### config.mk
export PLATFORM = ihp-sg13g2
export DESIGN_NAME = alu_muldiv
export DESIGN_NICKNAME = d
export VERILOG_FILES = /design/src/rtl/alu_muldiv.sv
export SDC_FILE = /design/constraint.sdc
export NUM_CORES = 1
export LEC_CHECK = 0
export BUFFER_PORTS_ARGS = -buffer_cell sg13g2_buf_2
export CELL_PAD_IN_SITES_DETAIL_PLACEMENT = 0
export CELL_PAD_IN_SITES_GLOBAL_PLACEMENT = 1
export CORE_MARGIN = 30
export CORE_UTILIZATION = 53
export CTS_BUF_LIST = sg13g2_buf_8
export CTS_CLUSTER_DIAMETER = 40
export DETAILED_ROUTE_END_ITERATION = 10
export HOLD_SLACK_MARGIN = 0.08
export PLACE_DENSITY_LB_ADDON = 0.1
export SYNTH_ARGS = -nofsm -noshare
export SYNTH_HDL_FRONTEND = slang
export SYNTH_SLANG_ARGS = --single-unit
export TNS_END_PERCENT = 50
### constraint.sdc
create_clock -name i_clk -period 9.2 [get_ports i_clk]
set_input_delay 0.92 -clock i_clk [delete_from_list [all_inputs] [get_ports i_clk]]
set_output_delay 0.92 -clock i_clk [all_outputs]
set_load 0.02 [all_outputs]
### src/rtl/alu_muldiv.sv
`default_nettype none
// ============================================================================
// alu_muldiv : iterative radix-2 RV32M/RV64M multiply/divide unit
// Rev 1.0
// ============================================================================
module alu_muldiv #(
    parameter int XLEN = 32
) (
    input  logic            i_clk,
    input  logic            i_rst_n,
    input  logic            i_valid,
    output logic            o_ready,
    input  logic [2:0]      i_op,
    input  logic [XLEN-1:0] i_op_a,
    input  logic [XLEN-1:0] i_op_b,
    input  logic            i_kill,
    output logic            o_valid,
    input  logic            i_ready,
    output logic [XLEN-1:0] o_result
);

    localparam int CNT_W = $clog2(XLEN + 1);

    localparam logic [2:0] c_OP_MUL    = 3'b000;
    localparam logic [2:0] c_OP_MULH   = 3'b001;
    localparam logic [2:0] c_OP_MULHSU = 3'b010;
    localparam logic [2:0] c_OP_MULHU  = 3'b011;
    localparam logic [2:0] c_OP_DIV    = 3'b100;
    localparam logic [2:0] c_OP_DIVU   = 3'b101;
    localparam logic [2:0] c_OP_REM    = 3'b110;

    localparam logic [XLEN-1:0] c_MIN_NEG = {1'b1, {(XLEN-1){1'b0}}};

    typedef enum logic [1:0] {
        S_IDLE = 2'd0,
        S_BUSY = 2'd1,
        S_DONE = 2'd2
    } state_t;

    state_t r_state;
    state_t w_state_nxt;

    logic [CNT_W-1:0]  r_cnt;
    logic [2:0]        r_op;
    logic              r_neg;
    logic [XLEN-1:0]   r_b;
    logic [2*XLEN-1:0] r_acc;
    logic [XLEN-1:0]   r_result;

    // ------------------------------------------------------------------
    // Request decode
    // ------------------------------------------------------------------
    logic            w_accept;
    logic            w_a_signed;
    logic            w_b_signed;
    logic            w_a_neg;
    logic            w_b_neg;
    logic [XLEN-1:0] w_a_mag;
    logic [XLEN-1:0] w_b_mag;
    logic            w_res_neg;
    logic            w_div_zero;
    logic            w_ovf;
    logic            w_bypass;
    logic [XLEN-1:0] w_bypass_res;

    assign w_accept   = i_valid & (r_state == S_IDLE) & ~i_kill;
    assign w_a_signed = (i_op == c_OP_MULH) | (i_op == c_OP_MULHSU) |
                        (i_op == c_OP_DIV)  | (i_op == c_OP_REM);
    assign w_b_signed = (i_op == c_OP_MULH) | (i_op == c_OP_DIV) | (i_op == c_OP_REM);
    assign w_a_neg    = w_a_signed & i_op_a[XLEN-1];
    assign w_b_neg    = w_b_signed & i_op_b[XLEN-1];
    assign w_a_mag    = w_a_neg ? (-i_op_a) : i_op_a;
    assign w_b_mag    = w_b_neg ? (-i_op_b) : i_op_b;
    // Remainder follows the dividend; everything else follows the sign product
    assign w_res_neg  = (i_op == c_OP_REM) ? w_a_neg : (w_a_neg ^ w_b_neg);

    assign w_div_zero = i_op[2] & (i_op_b == '0);
    assign w_ovf      = ((i_op == c_OP_DIV) | (i_op == c_OP_REM)) &
                        (i_op_a == c_MIN_NEG) & (i_op_b == '1);
    assign w_bypass   = w_div_zero | w_ovf;

    always_comb begin
        w_bypass_res = '0;
        if (w_div_zero) begin
            w_bypass_res = i_op[1] ? i_op_a : '1;
        end else if (w_ovf) begin
            w_bypass_res = i_op[1] ? '0 : i_op_a;
        end
    end

    // ------------------------------------------------------------------
    // Shared iteration datapath: r_acc = {hi, lo}
    //   multiply: hi accumulates, lo holds the multiplier, shift right
    //   divide  : hi is the partial remainder, lo the dividend/quotient, shift left
    // ------------------------------------------------------------------
    logic [XLEN-1:0]   w_hi;
    logic [XLEN-1:0]   w_lo;
    logic [XLEN:0]     w_sum;
    logic [XLEN:0]     w_rem_sh;
    logic [XLEN:0]     w_diff;
    logic              w_fit;
    logic [2*XLEN-1:0] w_mul_nxt;
    logic [2*XLEN-1:0] w_div_nxt;
    logic [2*XLEN-1:0] w_acc_nxt;
    logic [2*XLEN-1:0] w_prod;
    logic [XLEN-1:0]   w_quot;
    logic [XLEN-1:0]   w_remd;
    logic [XLEN-1:0]   w_final;
    logic              w_last;

    assign w_hi      = r_acc[2*XLEN-1:XLEN];
    assign w_lo      = r_acc[XLEN-1:0];
    assign w_sum     = {1'b0, w_hi} + (w_lo[0] ? {1'b0, r_b} : {(XLEN+1){1'b0}});
    assign w_mul_nxt = {w_sum, w_lo[XLEN-1:1]};

    assign w_rem_sh  = {w_hi, w_lo[XLEN-1]};
    assign w_diff    = w_rem_sh - {1'b0, r_b};
    assign w_fit     = ~w_diff[XLEN];
    assign w_div_nxt = {(w_fit ? w_diff[XLEN-1:0] : w_rem_sh[XLEN-1:0]),
                        w_lo[XLEN-2:0], w_fit};

    assign w_acc_nxt = r_op[2] ? w_div_nxt : w_mul_nxt;
    assign w_last    = (r_cnt == CNT_W'(1));

    assign w_prod = r_neg ? (-w_acc_nxt) : w_acc_nxt;
    assign w_quot = r_neg ? (-w_acc_nxt[XLEN-1:0]) : w_acc_nxt[XLEN-1:0];
    assign w_remd = r_neg ? (-w_acc_nxt[2*XLEN-1:XLEN]) : w_acc_nxt[2*XLEN-1:XLEN];

    always_comb begin
        w_final = '0;
        case (r_op)
            c_OP_MUL:                          w_final = w_prod[XLEN-1:0];
            c_OP_MULH, c_OP_MULHSU, c_OP_MULHU: w_final = w_prod[2*XLEN-1:XLEN];
            c_OP_DIV, c_OP_DIVU:               w_final = w_quot;
            default:                           w_final = w_remd;
        endcase
    end

    // ------------------------------------------------------------------
    // Control FSM
    // ------------------------------------------------------------------
    always_ff @(posedge i_clk or negedge i_rst_n) begin
        if (!i_rst_n) begin
            r_state <= S_IDLE;
        end else begin
            r_state <= w_state_nxt;
        end
    end

    always_comb begin
        w_state_nxt = r_state;
        case (r_state)
            S_IDLE: begin
                if (w_accept) begin
                    w_state_nxt = w_bypass ? S_DONE : S_BUSY;
                end
            end
            S_BUSY: begin
                if (i_kill) begin
                    w_state_nxt = S_IDLE;
                end else if (w_last) begin
                    w_state_nxt = S_DONE;
                end
            end
            S_DONE: begin
                if (i_kill || i_ready) begin
                    w_state_nxt = S_IDLE;
                end
            end
            default: w_state_nxt = S_IDLE;
        endcase
    end

    // ------------------------------------------------------------------
    // Datapath registers
    // ------------------------------------------------------------------
    always_ff @(posedge i_clk or negedge i_rst_n) begin
        if (!i_rst_n) begin
            r_cnt    <= '0;
            r_op     <= '0;
            r_neg    <= 1'b0;
            r_b      <= '0;
            r_acc    <= '0;
            r_result <= '0;
        end else if (w_accept) begin
            r_op  <= i_op;
            r_neg <= w_res_neg;
            r_b   <= w_b_mag;
            r_acc <= {{XLEN{1'b0}}, w_a_mag};
            if (w_bypass) begin
                r_cnt    <= '0;
                r_result <= w_bypass_res;
            end else begin
                r_cnt <= CNT_W'(XLEN);
            end
        end else if (r_state == S_BUSY) begin
            if (i_kill) begin
                r_cnt <= '0;
            end else begin
                r_acc <= w_acc_nxt;
                r_cnt <= r_cnt - CNT_W'(1);
                if (w_last) begin
                    r_result <= w_final;
                end
            end
        end
    end

    assign o_ready  = (r_state == S_IDLE);
    assign o_valid  = (r_state == S_DONE);
    assign o_result = r_result;

endmodule
`default_nettype wire

### ihp-sg13g2_excerpts/config.mk
# Excerpt of ihp-sg13g2/config.mk
# The design's config.mk overrides what is set with ?=.
export DONT_USE_CELLS += \
sg13g2_lgcp_1 \
sg13g2_sighold \
sg13g2_slgcp_1 \
sg13g2_dfrbp_2
export IO_PLACER_V ?= Metal2
export IO_PLACER_H ?= Metal3
export CORE_MARGIN ?= 17.5
export PLACE_DENSITY ?= 0.65
export MIN_ROUTING_LAYER    ?= Metal2
export MAX_ROUTING_LAYER    ?= Metal5
### ihp-sg13g2_excerpts/tech.lef
# Excerpt of ihp-sg13g2/lef/sg13g2_tech.lef
LAYER Metal2
  TYPE ROUTING ;
  DIRECTION VERTICAL ;
  PITCH 0.48 ;
  WIDTH 0.20 ;
END Metal2
LAYER Metal3
  TYPE ROUTING ;
  DIRECTION HORIZONTAL ;
  PITCH 0.42 ;
  WIDTH 0.20 ;
END Metal3
LAYER Metal4
  TYPE ROUTING ;
  DIRECTION VERTICAL ;
  PITCH 0.48 ;
  WIDTH 0.20 ;
END Metal4
LAYER Metal5
  TYPE ROUTING ;
  DIRECTION HORIZONTAL ;
  PITCH 0.42 ;
  WIDTH 0.20 ;
END Metal5
# Excerpt of ihp-sg13g2/lef/sg13g2_stdcell.lef
SITE CoreSite
  CLASS CORE ;
  SIZE 0.48 BY 3.78 ;
END CoreSite
### ihp-sg13g2_excerpts/setRC.tcl
# Excerpt of ihp-sg13g2/setRC.tcl
# kohm/um and pF/um, for estimates until the routed wires are extracted.
set_layer_rc -layer Metal2 -resistance 2.53519E-03 -capacitance 1.69121E-04
set_layer_rc -layer Metal3 -resistance 1.54329E-03 -capacitance 1.82832E-04
set_layer_rc -layer Metal4 -resistance 6.31424E-04 -capacitance 1.66454E-04
set_layer_rc -layer Metal5 -resistance 6.84051E-04 -capacitance 8.57431E-05
set_wire_rc -signal -resistance 2.07259E-03 -capacitance 1.73072E-04
set_wire_rc -clock -resistance 2.48603E-03 -capacitance 1.44812E-04
### ihp-sg13g2_excerpts/cells.lib
/* Parts of the Liberty data used for synthesis and timing (excerpt, values as in the source).
   Cells: for some kinds of gate, the type with the most instances after synthesis (run 1). Some
   cells of the worst setup path after synthesis (run 1) are included. Delay tables are given for
   some arcs of that path. The other tables are samples, cut to their first index points. Other
   cells, attributes and tables are omitted. */
/* ihp-sg13g2/lib/sg13g2_stdcell_typ_1p20V_25C.lib */
library (sg13g2_stdcell_typ_1p20V_25C) {
  delay_model : table_lookup;
  capacitive_load_unit (1,pf);
  leakage_power_unit : "1pW";
  time_unit : "1ns";
  voltage_unit : "1V";
  nom_temperature : 25;
  nom_voltage : 1.2;
  operating_conditions (sg13g2_stdcell_typ_1p20V_25C) {
    process : 1;
    temperature : 25;
    voltage : 1.2;
  }
  power_lut_template (POWER_7x7ds1) {
    variable_1 : input_transition_time;
    variable_2 : total_output_net_capacitance;
  }
  lu_table_template (TIMING_DELAY_7x7ds1) {
    variable_1 : input_net_transition;
    variable_2 : total_output_net_capacitance;
  }
  cell (sg13g2_a21oi_1) {
    area : 9.072;
    cell_leakage_power : 114.477;
    pin (Y) {
      direction : "output";
      function : "!((A1*A2)+B1)";
      max_capacitance : 0.3;
    }
    pin (A1) {
      direction : "input";
      capacitance : 0.00301392;
    }
    pin (A2) {
      direction : "input";
      capacitance : 0.00304949;
    }
    pin (B1) {
      direction : "input";
      capacitance : 0.00287829;
    }
  }
  cell (sg13g2_and4_1) {
    area : 14.5152;
    pin (X) {
      direction : "output";
      function : "(A*B*C*D)";
      max_capacitance : 0.3;
      timing () {
        related_pin : "D";
        timing_sense : positive_unate;
        timing_type : combinational;
        cell_rise (TIMING_DELAY_7x7ds1) {
          index_1 ("0.0186, 0.0966, 0.174, 0.3294, 0.6408, 1.263, 2.5074");
          index_2 ("0.001, 0.0234, 0.039, 0.0648, 0.108, 0.18, 0.3");
          values ( \
            "0.139669, 0.222515, 0.268042, 0.340424, 0.460277, 0.659686, 0.992166", \
            "0.167619, 0.250848, 0.296248, 0.368772, 0.488779, 0.688332, 1.02136", \
            "0.188147, 0.272422, 0.317811, 0.390374, 0.51056, 0.710065, 1.04319", \
            "0.219707, 0.306693, 0.352879, 0.425586, 0.545731, 0.74549, 1.07782", \
            "0.266848, 0.358678, 0.406037, 0.478739, 0.599117, 0.799065, 1.13135", \
            "0.328531, 0.433812, 0.482444, 0.556144, 0.67682, 0.876498, 1.209", \
            "0.406744, 0.535035, 0.590055, 0.667628, 0.790693, 0.991839, 1.32368" \
          );
        }
      }
    }
    pin (A) {
      direction : "input";
      capacitance : 0.00236977;
    }
    pin (B) {
      direction : "input";
      capacitance : 0.00249579;
    }
    pin (C) {
      direction : "input";
      capacitance : 0.00249119;
    }
    pin (D) {
      direction : "input";
      capacitance : 0.00249915;
    }
  }
  cell (sg13g2_buf_1) {
    area : 7.2576;
    cell_leakage_power : 110.317;
    pin (X) {
      direction : "output";
      function : "A";
      max_capacitance : 0.3;
    }
    pin (A) {
      direction : "input";
      capacitance : 0.00226339;
    }
  }
  cell (sg13g2_nand2_1) {
    area : 7.2576;
    cell_leakage_power : 81.2456;
    pin (Y) {
      direction : "output";
      function : "!(A*B)";
      max_capacitance : 0.3;
    }
    pin (A) {
      direction : "input";
      capacitance : 0.00288593;
    }
    pin (B) {
      direction : "input";
      capacitance : 0.00297812;
    }
  }
  cell (sg13g2_nand3_1) {
    area : 9.072;
    pin (Y) {
      direction : "output";
      function : "!(A*B*C)";
      max_capacitance : 0.3;
      timing () {
        related_pin : "C";
        timing_sense : negative_unate;
        timing_type : combinational;
        cell_fall (TIMING_DELAY_7x7ds1) {
          index_1 ("0.0186, 0.0966, 0.174, 0.3294, 0.6408, 1.263, 2.5074");
          index_2 ("0.001, 0.0234, 0.039, 0.0648, 0.108, 0.18, 0.3");
          values ( \
            "0.0571511, 0.192513, 0.285443, 0.439264, 0.696317, 1.12471, 1.839", \
            "0.0828929, 0.223763, 0.317191, 0.471129, 0.728545, 1.15743, 1.87152", \
            "0.099889, 0.250183, 0.344842, 0.499122, 0.756678, 1.18554, 1.8998", \
            "0.123249, 0.295429, 0.395541, 0.55316, 0.811579, 1.24064, 1.95658", \
            "0.153729, 0.37037, 0.482429, 0.65214, 0.919915, 1.35218, 2.06685", \
            "0.191117, 0.4857, 0.621321, 0.817591, 1.11162, 1.56554, 2.29138", \
            "0.248953, 0.650458, 0.832689, 1.07665, 1.42319, 1.93123, 2.70611" \
          );
        }
      }
    }
    pin (A) {
      direction : "input";
      capacitance : 0.00287977;
    }
    pin (B) {
      direction : "input";
      capacitance : 0.00300949;
    }
    pin (C) {
      direction : "input";
      capacitance : 0.00297917;
    }
  }
  cell (sg13g2_o21ai_1) {
    area : 9.072;
    cell_leakage_power : 126.64;
    pin (Y) {
      direction : "output";
      function : "!((A1+A2)*B1)";
      max_capacitance : 0.3;
      internal_power () {
        related_pin : "B1";
        rise_power (POWER_7x7ds1) {
          index_1 ("0.0186, 0.0966, 0.174");
          index_2 ("0.001, 0.0234, 0.039");
          values ( \
            "0.00172614, 0.00224959, 0.00224182", \
            "0.00156982, 0.00200902, 0.00204874", \
            "0.00172095, 0.00186158, 0.00200056" \
          );
        }
      }
    }
    pin (A1) {
      direction : "input";
      capacitance : 0.00337155;
    }
    pin (A2) {
      direction : "input";
      capacitance : 0.0033406;
    }
    pin (B1) {
      direction : "input";
      capacitance : 0.00320963;
    }
  }
}
* Cells and area after synthesis (run 1), for the excerpt's cell types
** Instances and area
- o21ai_1 :: count 365, total area 3311.3 um2
- nand2_1 :: count 327, total area 2373.2 um2
- buf_1 :: count 233, total area 1691.0 um2
- a21oi_1 :: count 182, total area 1651.1 um2
- nand3_1 :: count 114, total area 1034.2 um2
- and4_1 :: count 12, total area 174.2 um2
- other types (33) :: count 1462, total area 21577.0 um2
- all cells :: count 2695, total area 31812.0 um2

* Worst setup path after synthesis (run 1), arc by arc
Ideal clock, no wire load.
** Start of the path
- Kind :: input to register
- Arrival at the input port :: 0.9200 ns
** Arcs
- buf_8 :: arc A->X, transitions fall->fall, input slew 0.0000 ns, fanout 5, load 0.0139 pF, cell delay 0.0587 ns, output arrival 0.9787 ns
- or4_1 :: arc B->X, transitions fall->fall, input slew 0.0202 ns, fanout 1, load 0.0036 pF, cell delay 0.1918 ns, output arrival 1.1705 ns
- buf_4 :: arc A->X, transitions fall->fall, input slew 0.0438 ns, fanout 3, load 0.0110 pF, cell delay 0.0815 ns, output arrival 1.2520 ns
- nor4_2 :: arc D->Y, transitions fall->rise, input slew 0.0246 ns, fanout 3, load 0.0087 pF, cell delay 0.1106 ns, output arrival 1.3626 ns
- and4_1 :: arc D->X, transitions rise->rise, input slew 0.1356 ns, fanout 1, load 0.0027 pF, cell delay 0.1842 ns, output arrival 1.5467 ns
- buf_2 :: arc A->X, transitions rise->rise, input slew 0.0383 ns, fanout 3, load 0.0092 pF, cell delay 0.0782 ns, output arrival 1.6249 ns
- nand4_1 :: arc D->Y, transitions rise->fall, input slew 0.0317 ns, fanout 3, load 0.0104 pF, cell delay 0.1625 ns, output arrival 1.7874 ns
- nor4_2 :: arc D->Y, transitions fall->rise, input slew 0.1504 ns, fanout 4, load 0.0122 pF, cell delay 0.1687 ns, output arrival 1.9562 ns
- nand4_1 :: arc B->Y, transitions rise->fall, input slew 0.1754 ns, fanout 3, load 0.0114 pF, cell delay 0.2069 ns, output arrival 2.1630 ns
- nor3_2 :: arc C->Y, transitions fall->rise, input slew 0.1724 ns, fanout 2, load 0.0057 pF, cell delay 0.1072 ns, output arrival 2.2703 ns
- nor2b_2 :: arc B_N->Y, transitions rise->rise, input slew 0.0953 ns, fanout 3, load 0.0092 pF, cell delay 0.1402 ns, output arrival 2.4105 ns
- nand3_1 :: arc C->Y, transitions rise->fall, input slew 0.0576 ns, fanout 3, load 0.0083 pF, cell delay 0.1150 ns, output arrival 2.5256 ns
- or3_1 :: arc C->X, transitions fall->fall, input slew 0.0936 ns, fanout 1, load 0.0036 pF, cell delay 0.1488 ns, output arrival 2.6743 ns
- buf_4 :: arc A->X, transitions fall->fall, input slew 0.0364 ns, fanout 3, load 0.0118 pF, cell delay 0.0785 ns, output arrival 2.7528 ns
- nor3_2 :: arc B->Y, transitions fall->rise, input slew 0.0248 ns, fanout 3, load 0.0115 pF, cell delay 0.1138 ns, output arrival 2.8665 ns
- nor2_2 :: arc A->Y, transitions rise->fall, input slew 0.1159 ns, fanout 3, load 0.0076 pF, cell delay 0.0662 ns, output arrival 2.9327 ns
- or2_1 :: arc B->X, transitions fall->fall, input slew 0.0414 ns, fanout 1, load 0.0036 pF, cell delay 0.1028 ns, output arrival 3.0354 ns
- buf_4 :: arc A->X, transitions fall->fall, input slew 0.0305 ns, fanout 7, load 0.0268 pF, cell delay 0.0860 ns, output arrival 3.1215 ns
- a221oi_1 :: arc A2->Y, transitions fall->rise, input slew 0.0355 ns, fanout 1, load 0.0031 pF, cell delay 0.1437 ns, output arrival 3.2652 ns
- a22oi_1 :: arc A1->Y, transitions rise->fall, input slew 0.1100 ns, fanout 1, load 0.0014 pF, cell delay 0.0817 ns, output arrival 3.3469 ns
** End of the path
- Data arrival time :: 3.3469 ns
- Data required time :: 9.0709 ns
- Slack :: 5.7239 ns

==> results of run 1 <==
==> how the worst max path moves through the flow <==
stage	start	to	cells after the start
after global placement	i_op_b[3]	o_result[18]	19
after detailed placement	i_op_b[3]	o_result[19]	19
after floorplan	i_op_a[0]	o_result[27]	20
after global routing	i_op_b[3]	o_result[19]	19
after CTS	i_op_b[3]	o_result[19]	19
final	i_op_b[3]	o_result[19]	19
==> registers in the layout, indices dropped and copies added, names as in the netlist <==
| signal | cells |
|---|---|
| r_acc | 64 |
| r_op | 3 |
| r_b | 32 |
| r_state | 2 |
| o_result | 32 |
| r_cnt | 6 |
| r_neg | 1 |
==> layer usage <==
layer,GRT usage [%],vias to the layer above,share of wire [%]
Metal1,-,9480,-
Metal3,19.47,852,45
Metal2,28.82,9301,48
Metal4,0.9834,13,7.0
Metal5,0,-,0.090
==> worst register-to-register path: stages (launching register included) <==
cell             delay (ps)
sg13g2_dfrbpq_1         200
sg13g2_buf_1            180
sg13g2_inv_2             60
sg13g2_a221oi_1         230
sg13g2_a22oi_1          250
sg13g2_and2_1           130
sg13g2_a221oi_1         420
sg13g2_nor3_2           120
sg13g2_buf_1            200
sg13g2_buf_1            220
sg13g2_nor2_1           300
sg13g2_buf_1            220
sg13g2_a221oi_1         140
sg13g2_and2_1           160
sg13g2_nor4_2           250
sg13g2_nand4_1          370
sg13g2_o21ai_1          300
sg13g2_nand3_1          140
sg13g2_nand2_1           60
sg13g2_nand3_1          190
sg13g2_a22oi_1          130
==> final cells by class <==
type / instances / area (µm²) / area share [%]
Timing Repair Buffer: 371 / 2883 / 8.855
Multi-Input combinational cell: 2102 / 21100 / 64.81
Clock inverter: 12 / 65.32 / 0.2006
Sequential cell: 140 / 6858 / 21.07
Clock buffer: 49 / 1156 / 3.550
Inverter: 90 / 493.5 / 1.516
==> cells in the mapped netlist (52+ instances only) <==
library cell | n | area (µm²)
sg13g2_xor2_1 | 64 | 929.0
sg13g2_o21ai_1 | 365 | 3311
sg13g2_buf_2 | 74 | 671.3
sg13g2_nand2b_1 | 63 | 571.5
sg13g2_inv_1 | 88 | 479.0
sg13g2_nor4_1 | 52 | 566.1
sg13g2_nand4_1 | 59 | 642.3
sg13g2_mux2_1 | 55 | 997.9
sg13g2_nand3_1 | 114 | 1034
sg13g2_a221oi_1 | 56 | 812.9
sg13g2_a21oi_1 | 182 | 1651
sg13g2_buf_1 | 233 | 1691
sg13g2_xnor2_1 | 116 | 1684
sg13g2_nor3_1 | 98 | 889.1
sg13g2_dfrbpq_1 | 140 | 6858
sg13g2_nor2_1 | 174 | 1263
sg13g2_nand2_1 | 327 | 2373
==> layout by cell type, fill, tap and decap left out, drive strengths merged, types with 59 or more instances in the layout <==
cell	instances
buf	420
nand2	328
xnor2	116
nor3	103
nand4	59
a21oi	188
xor2	64
nand3	114
nor4	63
inv	102
o21ai	365
nand2b	65
dfrbpq	140
nor2	177
==> power by group <==
part | internal, mW | switching [mW] | total [mW]
clock | 0.394 | 0.227 | 0.622
combinational | 1.14 | 2.13 | 3.27
sequential | 1.18 | 0.179 | 1.36
total | 2.71 | 2.53 | 5.25
==> cells by family after synthesis <==
family                 count (synthesis)
flip-flops                           140
AND/OR/NAND/NOR                     1164
AO/OA/AOI/OAI                        703
XOR/XNOR                             180
buffers and inverters                453
multiplexers                          55
==> per-stage QoR <==
step / instances / util (%) / cell area, µm²
6_report: 2764 / 55.08 / 32560
5_1_grt: 2764 / 55.08 / 32560
2_1_floorplan: 2695 / - / 31810
3_3_place_gp: 2703 / 53.02 / 31340
4_1_cts: 2764 / 55.08 / 32560
3_5_place_dp: 2703 / 53.02 / 31340
==> summary.txt, run 1 <==
Layout
  • Ant. Diodes: 0
  • Layout cell share with drive strength beyond 1: between 6 and 7%
  • Area growth from synthesis to final layout: 2.338%
  • Number of fill cells in the layout: between 3,000 and 4,000
  • Post-layout net count: 2,826

Pwr
  • Peak VDD IR: between 2 and 3 mV
  • Leakage power total: 1775 nW
  • Overall power consumption: 5.249 mW
  • Total power density per cell area: approximately 160 nW/µm²

Clock network
  • Clock tree from TritonCTS: done
  • Clock latency at the later pin of the worst-skew pair: 320 ps
  • Sinks on Clock Net: 140
  • Cts repair resizes: 0
  • Clk pin slew, worst setup/hold paths: around 20 ps
  • H-tree depth reported by CTS: 5
  • Post-CTS Setup Repair Bufs: 0
  • Post-CTS Hold Fix Bufs: 0
  • CTS max path bufs: 3
  • Total CTS buffers: 49
  • Clock root buffer master: sg13g2_buf_8

Synthesis
  • Per-instance average area after synthesis: approximately 12 µm²
  • Cell count after synthesis: 2,695
  • Mux cell area share after synthesis: around 3.1%
  • Xor/xnor share of the synthesized area: ~8%
  • Most used flip-flop cell after synthesis: sg13g2_dfrbpq_1
  • Largest family of logic cells by synthesized area: simple AND/OR/NAND/NOR gates
  • Share of the synthesized area in compound gates (AO/OA/AOI/OAI): 21.92%
  • Sequential-to-total area share from yosys stat: ~22%
  • Yosys Warn Count: 1
  • Netlist area before placement: roughly 32,000 µm²
  • Post-synthesis share of cell area spent on and, or, nand and nor gates: 33.06%
  • Synth Register Bits: 140
  • Number of unique standard cell types used by synthesis: 39
  • Nets in the synthesized netlist: 2,767

GRT
  • Residual overflow from global routing: 0
  • Vias in the first global route: 18,780
  • Gr usage total: between 10% and 20%
  • Wire length of the first global-routing pass: 132,100 µm
  • Initial antenna violation count: 0
  • Pin count of the biggest net entering global routing: 17

STA
  • Final Hold Vio Count: 0
  • Worst hold slack across all endpoints: between 200 and 300 ps
  • Post-route setup TNS: 0 ps
  • Max Clock Skew: slightly below 10 ps
  • Setup violators final: 0
  • Smallest setup slack after layout: around 4700 ps
  • Time the final worst path needs with I/O delays and setup: between 4000 and 5000 ps
  • Setup repair after global routing missed its margin: no
  • Pin slew with the least headroom to its limit: around 750 ps
  • Max-fanout violation count: 1
  • Normalized max-slew margin: 70.26%
  • Period Utilization, post-route: between 40% and 50%
  • Pins over their slew limit: 0
  • Achievable Freq: 224.0 MHz

Min path
  • Hold crit path type: reg2reg
  • Worst Hold Path EP: o_result[20]
  • Worst hold stages: 2
  • Launch point of the worst hold path: o_result[20]

Place
  • GP Congestion: approximately 0.53
  • Post-DP HPWL: 72,590 µm
  • Pre-CTS setup slack: approximately 4400 ps
  • Count of input and output buffers: ~110

Setup path
  • Endpoint type of the worst setup path: register
  • Reg-to-reg slack, setup: 4820 ps
  • Largest fanout of any net on the critical path: 8
  • Critical R2R Launch: r_b[2]
  • Type of the worst setup path: in2reg
  • Critical register-to-register path endpoint: o_result[18]
  • CP bufs+invs: 5
  • Critical path startpoint category: input port
  • Slowest cell on crit path: sg13g2_nand3_1
  • Critical Path RT: roughly 9400 ps
  • Cell-by-cell listing of the critical path: buf_2 -> nor3_1 -> nand4_1 -> nor4_2 -> nand4_1 -> nor4_2 -> nand3_1 -> or4_1 -> nor4_2 -> nand3_1 -> nor4_2 -> nand2b_2 -> nor2b_2 -> buf_1 -> buf_1 -> buf_1 -> buf_1 -> o21ai_1 -> o21ai_1
  • Cell depth of the worst flop-to-flop path: 20
  • Kind of cell adding the most delay to the critical path: simple AND/OR/NAND/NOR gates
  • Critical path arrival: roughly 4600 ps
  • Delay of the slowest cell on the worst path: between 300 and 400 ps

Floorplan
  • Height of the chip: between 300 and 400 µm
  • Total core area: a little under 60,000 µm²
  • Std cell rows: 64
  • Die area: 93,030 µm²
  • Effective utilization at floorplan: approximately 54%
  • Horizontal die dimension: about 310 µm
  • I/O pin total: 106
  • Tapcells: 0

Drt
  • WL per Instance: between 30 and 40 µm
  • Post-detailed-route DRC marker count: 0
  • First DRT Iteration DRCs: 1,300
  • Post-Route WL: between 80,000 and 90,000 µm
  • ANT nets after route: 0
  • Sum of Metal3 wire segment lengths after detailed routing: 39,780 µm
  • Metal4 wirelength from detailed routing: between 6000 and 7000 µm
  • Total number of vias: about 20,000
  • Post-detailed-route via-to-cell ratio: ~7
  • Number of iterations in the first detailed-routing pass: 5
  • Wl on Metal2: 41,920 µm

Run status
  • Outcome: finished with violations
  • Violations in the final reports: max-fanout violations

Run
  • Number of max-cap violations: 0
Power figures use the tool's default switching activity.
==> run 2, diff against run 1 <==
Settings changed: CORE_UTILIZATION 53 to 49.
Clock period 9.2 ns to 4.15 ns, I/O delays scaled along.
==> run 2 against run 1 <==
  * The run still ends with max-fanout violations unresolved
  * Final cell count is 1.6% higher
  * Sequential share of layout area is 0.22 points lower
  * Final area increased by 1.1%
  * Register-to-register slack worse by 4500 ps
  * Clock power is 120% higher
  * Critical endpoint is now o_result[31]
  * Largest cell class unchanged
==> summary.txt, run 2 (same netlist as run 1, synthesis figures left out) <==
Layout
  • Post-route standard cell area excluding fillers: 32,900 µm² (+1.1%)
  • Ant. Diodes: 0 (unchanged)
  • Most flops, register: r_acc
  • Area occupied by registers: 6858 µm² (unchanged)
  • Max reg flops: 64 (unchanged)
  • Leading cell types in the layout, fill and taps excluded: sg13g2_o21ai_1, sg13g2_nand2_1, sg13g2_buf_1, sg13g2_a21oi_1, sg13g2_nor2_1
  • Multi-input logic area: 21,100 µm² (unchanged)
  • Layout cell share with drive strength beyond 1: 7.084% (+0.28 points)
  • Area growth from synthesis to final layout: 3.427%
  • Post-layout net count: 2,871 (+1.6%)
  • Number of fill cells in the layout: 4,028 (+12%)
  • Most frequent standard cell in the layout excluding fill and tap cells: sg13g2_o21ai_1

Setup path
  • Critical Path RT: 4330 ps (-5050 ps)
  • Critical R2R Launch: r_acc[0]
  • CP bufs+invs: 2 (-3)
  • Critical register-to-register path endpoint: o_result[31]
  • Kind of cell adding the most delay to the critical path: simple AND/OR/NAND/NOR gates
  • Slowest cell on crit path: sg13g2_nand4_1
  • Delay of the slowest cell on the worst path: 360 ps (+40 ps)
  • Critical path startpoint category: register
  • Reg-to-reg slack, setup: 350 ps (-4470 ps)
  • Endpoint type of the worst setup path: register
  • Cell depth of the worst flop-to-flop path: 18 (-10%)
  • Critical path arrival: 3980 ps (-660 ps)
  • Type of the worst setup path: reg2reg
  • Largest fanout of any net on the critical path: 8 (unchanged)
  • Cell-by-cell listing of the critical path: buf_1 -> buf_1 -> and2_1 -> xor2_1 -> nand4_1 -> or3_1 -> a21oi_1 -> nor2_1 -> xnor2_1 -> nand2_1 -> nand4_1 -> o21ai_1 -> nor4_2 -> nand3b_1 -> nor4_2 -> mux2_1 -> o21ai_1 -> nand4_1
  • Cell repeated most along the worst path: sg13g2_nand4_1

Drt
  • Total number of vias: 19,980 (+1.7%)
  • Post-detailed-route via-to-cell ratio: 7.111 (about the same)
  • Sum of Metal3 wire segment lengths after detailed routing: 40,500 µm (+1.8%)
  • First DRT Iteration DRCs: 1,585 (+22%)
  • WL per Instance: 32.55 µm (+2.3%)
  • Wl on Metal2: 43,590 µm (+4.0%)
  • Number of iterations in the first detailed-routing pass: 5 (unchanged)
  • Post-detailed-route DRC marker count: 0 (unchanged)
  • Post-Route WL: 91,430 µm (+4.0%)
  • Metal4 wirelength from detailed routing: 7241 µm (+18%)
  • Highest Signal Layer: Metal5
  • ANT nets after route: 0 (unchanged)

Floorplan
  • Tapcells: 0 (unchanged)
  • Std cell rows: 67 (+4.7%)
  • Effective utilization at floorplan: 49.38% (-4.4 points)
  • Horizontal die dimension: 314.8 µm (+3.2%)
  • Die area: 99,100 µm² (+6.5%)
  • Height of the chip: 314.8 µm (+3.2%)
  • Total core area: 64,430 µm² (+9.0%)
  • I/O pin total: 106 (unchanged)

Place
  • Total cell area at the placement stage: 31,680 µm² (+1.1%)
  • Post-DP HPWL: 75,730 µm (+4.3%)
  • GP Congestion: 0.5144 (-2.2%)
  • Pre-CTS setup slack: 297.7 ps (-4151 ps)
  • Count of input and output buffers: 105 (unchanged)

STA
  • Setup repair after global routing missed its margin: no
  • Final Hold Vio Count: 0 (unchanged)
  • Post-route setup TNS: 0 ps (unchanged)
  • Smallest setup slack after layout: 348.6 ps (-4387 ps)
  • Time the final worst path needs with I/O delays and setup: ~3800 ps
  • Max-fanout violation count: 1 (unchanged)
  • Max Clock Skew: 9.433 ps (-0.2101 ps)
  • Pin slew with the least headroom to its limit: 534.7 ps (-211.1 ps)
  • Normalized max-slew margin: 78.67% (+8.4 points)
  • Period Utilization, post-route: between 90 and 100%
  • Worst hold slack across all endpoints: 280.9 ps (-7.224 ps)
  • Achievable Freq: 263.1 MHz
  • Pins over their slew limit: 0 (unchanged)
  • Setup violators final: 0 (unchanged)

Pwr
  • Overall power consumption: 11.82 mW (+130%)
  • Leakage power total: 2086 nW (+18%)
  • Total power density per cell area: 359.2 nW/µm² (+120%)
  • Peak VDD IR: 12.59 mV (+360%)

Run
  • Number of max-cap violations: 0 (unchanged)

Clock network
  • Sinks on Clock Net: 140 (unchanged)
  • Cts repair resizes: 0 (unchanged)
  • Clock root buffer master: sg13g2_buf_8
  • CTS max path bufs: 3 (unchanged)
  • Clk pin slew, worst setup/hold paths: 30 ps (about the same)
  • Clock tree from TritonCTS: done
  • Clock latency at the later pin of the worst-skew pair: 320 ps (about the same)
  • Total CTS buffers: 49 (unchanged)
  • Post-CTS Hold Fix Bufs: 0 (unchanged)
  • Post-CTS Setup Repair Bufs: 0 (unchanged)
  • H-tree depth reported by CTS: 5 (unchanged)

GRT
  • Residual overflow from global routing: 0 (unchanged)
  • Vias in the first global route: 19,100 (+1.7%)
  • Pin count of the biggest net entering global routing: 17 (unchanged)
  • Gr usage total: 11.81% (-0.25 points)
  • Wire length of the first global-routing pass: 136,200 µm (+3.1%)
  • Initial antenna violation count: 0 (unchanged)

Min path
  • Worst hold stages: 2 (unchanged)
  • Hold crit path type: reg2reg
  • Launch point of the worst hold path: o_result[23]
  • Worst Hold Path EP: o_result[23]

Run status
  • Violations in the final reports: max-fanout violations
  • Outcome: finished with violations
run 2: metal layers:
metal / vias up / GRT usage (%)
Metal5: - / 0
Metal2: 9465 / 28.60
Metal3: 908 / 18.80
Metal1: 9588 / -
Metal4: 14 / 0.8960
run 2: worst max path at each step:
stage / from / cells after the start / end / slack [ps]
after floorplan: i_op_a[0] / 20 / o_result[27] / 1180
after global placement: i_op_b[3] / 19 / o_result[19] / 390
after detailed placement: i_op_b[3] / 19 / o_result[22] / 300
after CTS: r_acc[0] / 18 / o_result[31] / 430
after global routing: r_acc[0] / 18 / o_result[31] / 50
final: r_acc[0] / 18 / o_result[31] / 350
run 2: through the flow:
stage | util, % | cells
after floorplan | - | 2695
after global placement | 49.17 | 2748
after detailed placement | 49.17 | 2748
after CTS | 51.07 | 2809
after global routing | 51.07 | 2809
final | 51.07 | 2809
run 2: area by class of cell:
class	count	share of cell area, %
clock buffer	49	3.513
clock inverter	12	0.1985
inverter	90	1.500
multi-input combinational	2102	64.13
sequential	140	20.84
timing repair buffer	416	9.815
run 2: power by group:
part / total [mW] / switching (mW) / internal, mW
clock: 1.38 / 0.509 / 0.873
combinational: 7.38 / 4.76 / 2.62
sequential: 3.05 / 0.438 / 2.62
run 2: worst min-delay path: cells and delay by family (launching register included):
family / cells / cell delay (ps)
flops: 1 / 170
compound gates: 1 / 40
simple gates: 1 / 40
